<file path="config.mk">
export PLATFORM = ihp-sg13g2
export DESIGN_NAME = bit_serial_rx
export DESIGN_NICKNAME = d
export VERILOG_FILES = /design/src/rtl/bit_serial_pkg.sv /design/src/rtl/bit_sync.sv /design/src/rtl/bit_serial_rx.sv
export SDC_FILE = /design/constraint.sdc
export NUM_CORES = 1
export LEC_CHECK = 0
export BUFFER_PORTS_ARGS = -buffer_cell sg13g2_buf_4
export CAP_MARGIN = 20
export CORE_ASPECT_RATIO = 1.2
export CORE_MARGIN = 22
export CORE_UTILIZATION = 35
export DETAILED_ROUTE_END_ITERATION = 10
export PLACE_DENSITY = 0.54
export RECOVER_POWER = 25
export SYNTH_ARGS = -nofsm -noshare
export SYNTH_HDL_FRONTEND = slang
export SYNTH_SLANG_ARGS = --single-unit
</file>
<file path="constraint.sdc">
create_clock -name clk -period 1.14 [get_ports clk]
set_input_delay 0.057 -clock clk [delete_from_list [all_inputs] [get_ports clk]]
set_output_delay 0.057 -clock clk [all_outputs]
set_load 0.02 [all_outputs]
</file>
<file path="src/rtl/bit_serial_pkg.sv">
// Shared definitions for the bit-serial link: receiver state encoding, idle line
// level and counter-width helper used by both transmit and receive sides.
package bit_serial_pkg;

    localparam logic LINE_IDLE = 1'b1;

    typedef enum logic [2:0] {
        IDLE,
        START,
        DATA,
        PAR,
        STOP,
        BRK
    } rx_state_t;

    // Width of a counter that must hold 0..n-1; never narrower than one bit.
    function automatic int unsigned cnt_w(input int unsigned n);
        return (n < 2) ? 1 : $clog2(n);
    endfunction

endpackage

</file>
<file path="src/rtl/bit_sync.sv">
// Two-flop synchroniser for the asynchronous serial line; resets to the idle level.
module bit_sync
    import bit_serial_pkg::*;
(
    input  logic clk,
    input  logic rst_n,
    input  logic i_d,
    output logic o_q
);

    logic r_meta;

    always_ff @(posedge clk) begin
        if (!rst_n) begin
            r_meta <= LINE_IDLE;
            o_q    <= LINE_IDLE;
        end else begin
            r_meta <= i_d;
            o_q    <= r_meta;
        end
    end

endmodule

</file>
<file path="src/rtl/bit_serial_rx.sv">
// Serial receiver: start detect, mid-bit sampling, LSB-first deserialise, valid/ready out.
// Optional even parity bit enabled by defining BIT_SERIAL_RX_PARITY_EN.
module bit_serial_rx
    import bit_serial_pkg::*;
#(
    parameter int unsigned DATA_W       = 8,
    parameter int unsigned CLKS_PER_BIT = 4,
    parameter int unsigned HOLD_DEPTH   = 1
) (
    input  logic              clk,
    input  logic              rst_n,
    input  logic              i,
    output logic [DATA_W-1:0] o_data,
    output logic              o_valid,
    input  logic              i_ready,
    output logic              o_frm_err,
    output logic              o_ovr
);

    localparam int unsigned CNT_W  = cnt_w(CLKS_PER_BIT);
    localparam int unsigned BITS_W = cnt_w(DATA_W);

    localparam logic [CNT_W-1:0]  CNT_FULL  = CNT_W'(CLKS_PER_BIT - 1);
    localparam logic [CNT_W-1:0]  CNT_HALF  = CNT_W'(CLKS_PER_BIT / 2 - 1);
    localparam logic [BITS_W-1:0] BITS_LAST = BITS_W'(DATA_W - 1);

    if (HOLD_DEPTH != 1) begin : g_bad_hold
        $error("bit_serial_rx: HOLD_DEPTH must be 1");
    end
    if ((CLKS_PER_BIT < 4) || (CLKS_PER_BIT % 2 != 0)) begin : g_bad_cpb
        $error("bit_serial_rx: CLKS_PER_BIT must be even and >= 4");
    end
    if ((DATA_W < 1) || (DATA_W > 16)) begin : g_bad_dw
        $error("bit_serial_rx: DATA_W must be 1..16");
    end

    logic              w_s;
    rx_state_t         r_state, w_state_nx;
    logic [CNT_W-1:0]  r_cnt, w_cnt_nx;
    logic [BITS_W-1:0] r_bits, w_bits_nx;
    logic [DATA_W-1:0] r_shift, w_shift_nx;
    logic [DATA_W:0]   w_cat;
    logic              w_full;
    logic              w_deliver;
    logic              w_frm_err;
    logic              r_deliver;
`ifdef BIT_SERIAL_RX_PARITY_EN
    logic              r_par_err, w_par_err_nx;
`endif

    bit_sync u_sync (
        .clk   (clk),
        .rst_n (rst_n),
        .i_d   (i),
        .o_q   (w_s)
    );

    assign w_cat  = {w_s, r_shift};
    assign w_full = (r_cnt == CNT_FULL);

    always_comb begin
        w_state_nx = r_state;
        w_cnt_nx   = r_cnt + 1'b1;
        w_bits_nx  = r_bits;
        w_shift_nx = r_shift;
        w_deliver  = 1'b0;
        w_frm_err  = 1'b0;
`ifdef BIT_SERIAL_RX_PARITY_EN
        w_par_err_nx = r_par_err;
`endif
        case (r_state)
            IDLE: begin
                w_cnt_nx = '0;
                if (w_s != LINE_IDLE) begin
                    w_state_nx = START;
                    w_bits_nx  = '0;
`ifdef BIT_SERIAL_RX_PARITY_EN
                    w_par_err_nx = 1'b0;
`endif
                end
            end
            START: begin
                if (r_cnt == CNT_HALF) begin
                    w_cnt_nx   = '0;
                    w_state_nx = (w_s != LINE_IDLE) ? DATA : IDLE;
                end
            end
            DATA: begin
                if (w_full) begin
                    w_cnt_nx   = '0;
                    w_shift_nx = w_cat[DATA_W:1];
                    w_bits_nx  = r_bits + 1'b1;
                    if (r_bits == BITS_LAST) begin
`ifdef BIT_SERIAL_RX_PARITY_EN
                        w_state_nx = PAR;
`else
                        w_state_nx = STOP;
`endif
                    end
                end
            end
`ifdef BIT_SERIAL_RX_PARITY_EN
            PAR: begin
                if (w_full) begin
                    w_cnt_nx     = '0;
                    w_par_err_nx = ^w_cat;
                    w_state_nx   = STOP;
                end
            end
`endif
            STOP: begin
                if (w_full) begin
                    w_cnt_nx = '0;
                    if (w_s == LINE_IDLE) begin
                        w_state_nx = IDLE;
`ifdef BIT_SERIAL_RX_PARITY_EN
                        w_frm_err = r_par_err;
                        w_deliver = !r_par_err;
`else
                        w_deliver = 1'b1;
`endif
                    end else begin
                        w_frm_err  = 1'b1;
                        w_state_nx = BRK;
                    end
                end
            end
            BRK: begin
                w_cnt_nx = '0;
                if (w_s == LINE_IDLE) w_state_nx = IDLE;
            end
            default: begin
                w_cnt_nx   = '0;
                w_state_nx = IDLE;
            end
        endcase
    end

    always_ff @(posedge clk) begin
        if (!rst_n) begin
            r_state <= IDLE;
            r_cnt   <= '0;
            r_bits  <= '0;
            r_shift <= '0;
`ifdef BIT_SERIAL_RX_PARITY_EN
            r_par_err <= 1'b0;
`endif
        end else begin
            r_state <= w_state_nx;
            r_cnt   <= w_cnt_nx;
            r_bits  <= w_bits_nx;
            r_shift <= w_shift_nx;
`ifdef BIT_SERIAL_RX_PARITY_EN
            r_par_err <= w_par_err_nx;
`endif
        end
    end

    // r_shift is untouched in IDLE, so it is still the finished word one cycle later.
    always_ff @(posedge clk) begin
        if (!rst_n) begin
            r_deliver <= 1'b0;
            o_data    <= '0;
            o_valid   <= 1'b0;
            o_frm_err <= 1'b0;
            o_ovr     <= 1'b0;
        end else begin
            r_deliver <= w_deliver;
            o_frm_err <= w_frm_err;
            o_ovr     <= 1'b0;
            if (r_deliver) begin
                if (o_valid && !i_ready) begin
                    o_ovr <= 1'b1;
                end else begin
                    o_data  <= r_shift;
                    o_valid <= 1'b1;
                end
            end else if (o_valid && i_ready) begin
                o_valid <= 1'b0;
            end
        end
    end

endmodule

</file>
==> metrics.md, run 1 <==
| Metric | Value |
|---|---|
| Status | finished clean |
| Portion of the post-synthesis area used by sequential elements | 53.6% |
| Total Routing Usage GR | 3.63% |
| Total power density per cell area | 639 nW/um2 |
| Root Buffer | sg13g2_buf_4 |
| Total number of vias | 1018 |
| Per-cell routed wire length | 20.2 um |
| Post-synthesis register bit count | 30 |
| Crit path DAT | 1.15 ns |
| Largest net degree at the start of global routing | 9 |
| Tightest Pin Transition | 0.326 ns |
| Initial core utilization | 36.0% |
| CP Capture Type | flop |
| Antenna violations before repair | 0 |
| Fin. Hold Viols | 0 |
| Max Fanout on Critical Path | 8 |
| Setup clock skew after layout | 0.00256 ns |
| Worst hold path startpoint | rst_n |
| Number of iterations in the first detailed-routing pass | 4 |
| Nets@finish | 202 |
| Number of distinct standard cells referenced by the synthesized netlist | 28 |
| Last weighted congestion value of the routability-driven placer | 0.479 |
| # IOs | 15 |
| Floorplan Core Area | 7620 um2 |
| Worst vdd ir | 1950 uV |
| Most used cells in the layout excluding fill and tap cells | sg13g2_dfrbpq_1 (30), sg13g2_tiehi (30), sg13g2_and2_1 (19) |
| Endpoint of the most critical register-to-register path | r_shift[0]$_SDFFE_PN0P_ |
| Headroom to the max-slew limit | 87.0% |
| Setup crit start | r_cnt[1]$_SDFF_PN0_ |
| Number of endpoints failing setup at the final stage | 0 |
| CTS sink cnt | 30 |
| Tap cell count | 0 |
| Path depth of the worst reg2reg path | 4 |
| Worst-case register-to-register setup slack | 0.09 ns |
| DRC violation count after routing | 0 |
| Maximum level of the CTS H-tree | 3 |
| Total wirelength of the detailed-routed design | 4000 um |
| Gate Count Post-Synth | 141 |
| Crit path kind | reg -> reg |
| Total half-perimeter wirelength after legalization and detailed placement | 3010 um |
| Die H | 141 um |
| CTS max path bufs | 2 |
| Die W | 125 um |
| Instance count along the most critical hold path | 3 |
| Worst endpoint required time | 1.25 ns |
| First-pass GRT wire length | 6770 um |
| Max Clk Rate | 954 MHz |
| Share of post-route cells with drive strength above 1 | 8.59% |
| TritonCTS clock tree | built |
| Final Slew Violations | 0 |
| Final cell utilization of the core | 41.6% |
| Capture endpoint of the worst hold path | o_valid$_SDFFE_PN0P_ |
| Min Clock Period, post-route | 1.05 ns |
| Antenna diodes | 0 |
| Unrepaired setup endpoints after global routing | no |
| Max-cap violations | 0 |
| Area of the mapped netlist | 2740 um2 |
| Static leakage power | 286 nW |
| Post-CTS Repair Setup Buffers | 0 |
| Post-detailed-route count of antenna-violating nets | 0 |
| Clock slew seen by the registers of the worst setup and hold paths | 0.04 ns |
| Violation count after the first detailed-route iteration | 33 |
| Total clock buffers created by CTS | 9 |
| Synth-to-Final Area Change | 15.5% |
| Routed via count divided by cell count | 5.14 |
| Min-Delay Path Class | in -> reg |
| Sort of element at the start of the critical path | flop |
| Fin crit share | 91.9% |
| Number of port buffers | 14 |
| Synth warn | 1 |
| Power Total | 2.02 mW |
| FP Rows | 25 |
| Source of the worst register-to-register timing path | r_cnt[1]$_SDFF_PN0_ |
| Die Footprint | 17600 um2 |
| Number of global-route vias before repair | 1141 |
| Setup_tns | 0 ns |
| Mean cell area of the mapped netlist | 19.5 um2 |
| Insertion delay of the later-clocked pin in the worst-skew pair | 0.22 ns |
| GRT overflow | 0 |
| Number of max-fanout violations in the final report | 0 |
where the power goes:
part | switching, mW | internal [mW]
Combinational | 0.0351 | 0.0203
Clock | 0.247 | 0.293
Sequential | 0.00382 | 1.42
repair_timing:
item / in CTS / in global routing
hold endpoints to repair: 1 / 0
hold buffers: 1 / 0
resized for setup: 0 / 0
sequential cells by signal (all words and copies together), names as in the netlist:
register,cells
o_data,8
r_shift,8
r_bits,3
r_state,3
r_cnt,2
o_frm_err,1
o_ovr,1
o_valid,1
r_deliver,1
u_sync.o_q,1
u_sync.r_meta,1
cells by family (layout without fill, tap and decap cells):
| kind of cell | count (synthesis) | after routing | share of synthesized area (%) |
|---|---|---|---|
| other | 1 | 30 | 0.265 |
| buffers and inverters | 15 | 43 | 7.54 |
| xor gates and xnor gates | 2 | 2 | 1.06 |
| muxes | 18 | 18 | 11.9 |
| DFF | 30 | 30 | 53.6 |
| AOI/OAI and AO/OA | 16 | 16 | 5.95 |
| and+or+nand+nor | 59 | 59 | 19.7 |
worst max-delay path by stage:
stage | to | slack [ns] | cells after the start
after floorplan | o_data[0]$_SDFFE_PN0P_ | 0.21 | 5
after global placement | r_shift[4]$_SDFFE_PN0P_ | 0.12 | 4
after detailed placement | r_shift[1]$_SDFFE_PN0P_ | 0.1 | 4
after CTS | r_shift[0]$_SDFFE_PN0P_ | 0.07 | 4
after global routing | r_shift[6]$_SDFFE_PN0P_ | 0.03 | 4
final | r_shift[0]$_SDFFE_PN0P_ | 0.09 | 4
synthesized netlist by cell type (all sizes together):
cell     n  share of area, %
buf      8               6.2
or2      4               1.4
and3     3               1.4
inv      7               1.4
mux2    18                12
tiehi    1              0.26
dfrbpq  30                54
a22oi    1              0.40
a21oi    7               2.3
nor2     7               2.0
nand2b   6               2.0
nand3b   2              0.93
and2    19               6.3
xnor2    1              0.53
nor2b    2              0.66
a221oi   3               1.6
nor3     4               1.3
nor4     1              0.40
nand3    7               2.3
nand2    4               1.1
o21ai    5               1.7
xor2     1              0.53
critical path, stage by stage (launching register included):
cell             delay, ns
sg13g2_dfrbpq_1       0.23
sg13g2_and2_1         0.15
sg13g2_and3_1         0.26
sg13g2_mux2_1         0.21
sg13g2_and2_1         0.08
through the flow:
stage	std cells	cell area [um2]	hold slack [ns]	setup slack [ns]
finish	198	3170	0.0229	0.0919
global route	198	3170	0.0150	0.0268
CTS	198	3220	0.0136	0.0747
detailed placement	186	3060	0.226	0.100
global placement	186	3060	0.220	0.120
floorplan	170	2950	0.154	0.211
layer usage:
metal | track usage, % | wire length [um]
Metal5 | 0 | 0
Metal3 | 5.20 | 1580
Metal4 | 0 | 5
Metal2 | 9.95 | 2410
final cells by class:
type / count / area [um2]
sequential: 30 / 1470
timing repair buffer: 25 / 241
inverter: 7 / 38.1
clock inverter: 2 / 10.9
multi-input combinational: 95 / 1060
fill: 495 / 4450
clock buffer: 9 / 131
tie: 30 / 218
No activity file was read; power rests on OpenSTA's default activity.
==> inputs of run 2 (changes only) <==
CELL_PAD_IN_SITES_DETAIL_PLACEMENT = 1   (was default)
CELL_PAD_IN_SITES_GLOBAL_PLACEMENT = 1   (was default)
PLACE_DENSITY = 0.62   (was 0.54)
==> run 2 against run 1 <==
  * Worst hold slack better by 0.046 ns
  * Combinational power shrank 2%
  * Routed wire length grew 4.7%
  * Fmax is 3.1% higher
  * Flip-flop and latch count unchanged
  * First-iteration DRC count rose by 9.1%
  * Clock-buffer cell count is the same
  * Sequential share of layout area rose by 0.053 points
  * Non-clock buffer count rose by 1
==> metrics.md, run 2 (synthesis gave the netlist of run 1 again) <==
| Metric | Value |
|---|---|
| Share of power burned in the clock network | 26.7% (about the same) |
| Routed length on Metal4 | 9 um (+80%) |
| Post-CTS Repair Setup Buffers | 0 (unchanged) |
| Total number of vias | 1034 (+1.6%) |
| Number of iterations in the first detailed-routing pass | 3 (-1) |
| Sort of element at the start of the critical path | flop |
| Max-cap violations | 0 (unchanged) |
| Crit path DAT | 1.12 ns (-0.03 ns) |
| Metal3 Wirelength | 1600 um (+1.2%) |
| Last weighted congestion value of the routability-driven placer | 0.480 (+0.27%) |
| Number of endpoints failing setup at the final stage | 0 (unchanged) |
| Part of the power in combinational logic | 2.7% (about the same) |
| Final Slew Violations | 0 (unchanged) |
| Initial core utilization | 36.0% (unchanged) |
| CTS sink cnt | 30 (unchanged) |
| Tightest Pin Transition | 0.204 ns (-0.123 ns) |
| Die Footprint | 17600 um2 (unchanged) |
| Max Clk Rate | 983 MHz (+3.1%) |
| Violation count after the first detailed-route iteration | 36 (+9.1%) |
| Hold buffers post-CTS | 1 (unchanged) |
| Worst endpoint required time | 1.25 ns (about the same) |
| Headroom to the max-slew limit | 91.9% (+4.9 points) |
| Share of post-route cells with drive strength above 1 | 9.05% (+0.46 points) |
| Root Buffer | sg13g2_buf_4 |
| CTS max path bufs | 2 (unchanged) |
| Total half-perimeter wirelength after legalization and detailed placement | 3290 um (+9.5%) |
| Number of global-route vias before repair | 1104 (-3.2%) |
| DRC violation count after routing | 0 (unchanged) |
| Total power density per cell area | 639 nW/um2 (about the same) |
| Largest net degree at the start of global routing | 9 (unchanged) |
| Antenna diodes | 0 (unchanged) |
| Antenna violations before repair | 0 (unchanged) |
| CP Capture Type | flop |
| Insertion delay of the later-clocked pin in the worst-skew pair | 0.22 ns (about the same) |
| Switching portion of total power | 14.2% (about the same) |
| Total clock buffers created by CTS | 9 (unchanged) |
| First-pass GRT wire length | 6750 um (-0.33%) |
| Maximum level of the CTS H-tree | 3 (unchanged) |
| Setup clock skew after layout | 0.00225 ns (-0.000316 ns) |
| Net switching power figure | 286 uW (about the same) |
| GRT overflow | 0 (unchanged) |
| Nets@finish | 203 (+0.50%) |
| FP Rows | 25 (unchanged) |
| Floorplan Core Area | 7620 um2 (unchanged) |
| Fill cell count | 554 (+12%) |
| Status | finished clean |
| Max Fanout on Critical Path | 8 (unchanged) |
| Die W | 125 um (unchanged) |
| Synth-to-Final Area Change | 15.3% |
| Number of max-fanout violations in the final report | 0 (unchanged) |
| Final cell utilization of the core | 41.5% (-0.048 points) |
| Tap cell count | 0 (unchanged) |
| Total wirelength of the detailed-routed design | 4190 um (+4.7%) |
| Fin crit share | 89.2% (-2.7 points) |
| Total Routing Usage GR | 3.65% (+0.023 points) |
| Regs by FF count | o_data x8, r_shift x8 |
| Unrepaired setup endpoints after global routing | no |
| Seq pwr share | 70.6% (about the same) |
| Most used cells in the layout excluding fill and tap cells | sg13g2_dfrbpq_1 (30), sg13g2_tiehi (30), sg13g2_and2_1 (19) |
| Post-cts sizing count | 0 (unchanged) |
| Worst vdd ir | 2370 uV (+21%) |
| Internal power | 1.74 mW (about the same) |
| Fin. Hold Viols | 0 (unchanged) |
| Min-Delay Path Class | in -> reg |
| Min Clock Period, post-route | 1.02 ns (-0.0310 ns) |
| Per-cell routed wire length | 21.0 um (+4.2%) |
| Routed via count divided by cell count | 5.20 (+1.1%) |
| Setup_tns | 0 ns (unchanged) |
| Post-detailed-route count of antenna-violating nets | 0 (unchanged) |
| Number of port buffers | 14 (unchanged) |
| Wire length the detailed router placed on Metal2 | 2580 um (+6.9%) |
| Crit path kind | reg -> reg |
| Clock slew seen by the registers of the worst setup and hold paths | 0.04 ns (about the same) |
| Die H | 141 um (unchanged) |
| Static leakage power | 270 nW (-5.4%) |
| TritonCTS clock tree | built |
| # IOs | 15 (unchanged) |
## run 2: cell count changes in the layout (fill, tap and decap cells not counted)
cell	before	now
sg13g2_buf_1	17	18
sg13g2_buf_2	0	2
sg13g2_buf_4	15	14
sg13g2_dlygate4sd2_1	1	0
## run 2: per-stage QoR
stage / power, mW / hold slack, ns / area [um2] / instances / setup slack, ns
5_1_grt: 2.09 / 0.0682 / 3160 / 199 / 0.0546
6_report: 2.02 / 0.0693 / 3160 / 199 / 0.123
3_5_place_dp: 1.50 / 0.221 / 3070 / 187 / 0.121
3_3_place_gp: 1.49 / 0.221 / 3070 / 187 / 0.156
2_1_floorplan: 1.49 / 0.154 / 2950 / 170 / 0.211
4_1_cts: 2.05 / 0.00659 / 3230 / 199 / 0.114
## run 2: worst max-delay path, cell delays in order (launching register included)
cell and delay, ns:
sg13g2_dfrbpq_1 0.23, sg13g2_nor2_2 0.12, sg13g2_and3_1 0.27, sg13g2_mux2_1 0.21
sg13g2_and2_1 0.08
## run 2: cell type report
type / count / area (um2) / area share, %
clock buffer: 9 / 131 / 4.13
inverter: 7 / 38.1 / 1.20
clock inverter: 2 / 10.9 / 0.344
timing repair buffer: 26 / 238 / 7.51
tie: 30 / 218 / 6.88
sequential: 30 / 1470 / 46.4
multi-input combinational: 95 / 1060 / 33.5
## run 2: worst paths after layout
path,start,slack (ns),end,cells after the start
worst min-delay path,i_ready,0.07,o_ovr$_SDFF_PN0_,3
worst max-delay path,r_state[0]$_SDFFE_PN0P_,0.12,r_shift[1]$_SDFFE_PN0P_,4
worst min register to register,u_sync.r_meta$_SDFF_PN1_,0.27,u_sync.o_q$_SDFF_PN1_,1
worst max register to register,r_state[0]$_SDFFE_PN0P_,0.12,r_shift[1]$_SDFFE_PN0P_,4
## run 2: power by group through the flow
stage	Sequential [mW]	Combinational (mW)	Clock (mW)
2_1_floorplan	1.44	0.0466	0
3_3_place_gp	1.44	0.0527	0
3_5_place_dp	1.44	0.0539	0
4_1_cts	1.43	0.0562	0.563
5_1_grt	1.43	0.0628	0.603
6_report	1.43	0.0546	0.541
## run 2: layer usage
layer   GRT usage (%)  up-vias  share of wire [%]
Metal3           5.12        2                 38
Metal1              -      590                  -
Metal5              0        -                  0
Metal2           10.2      442                 62
Metal4              0        0               0.22
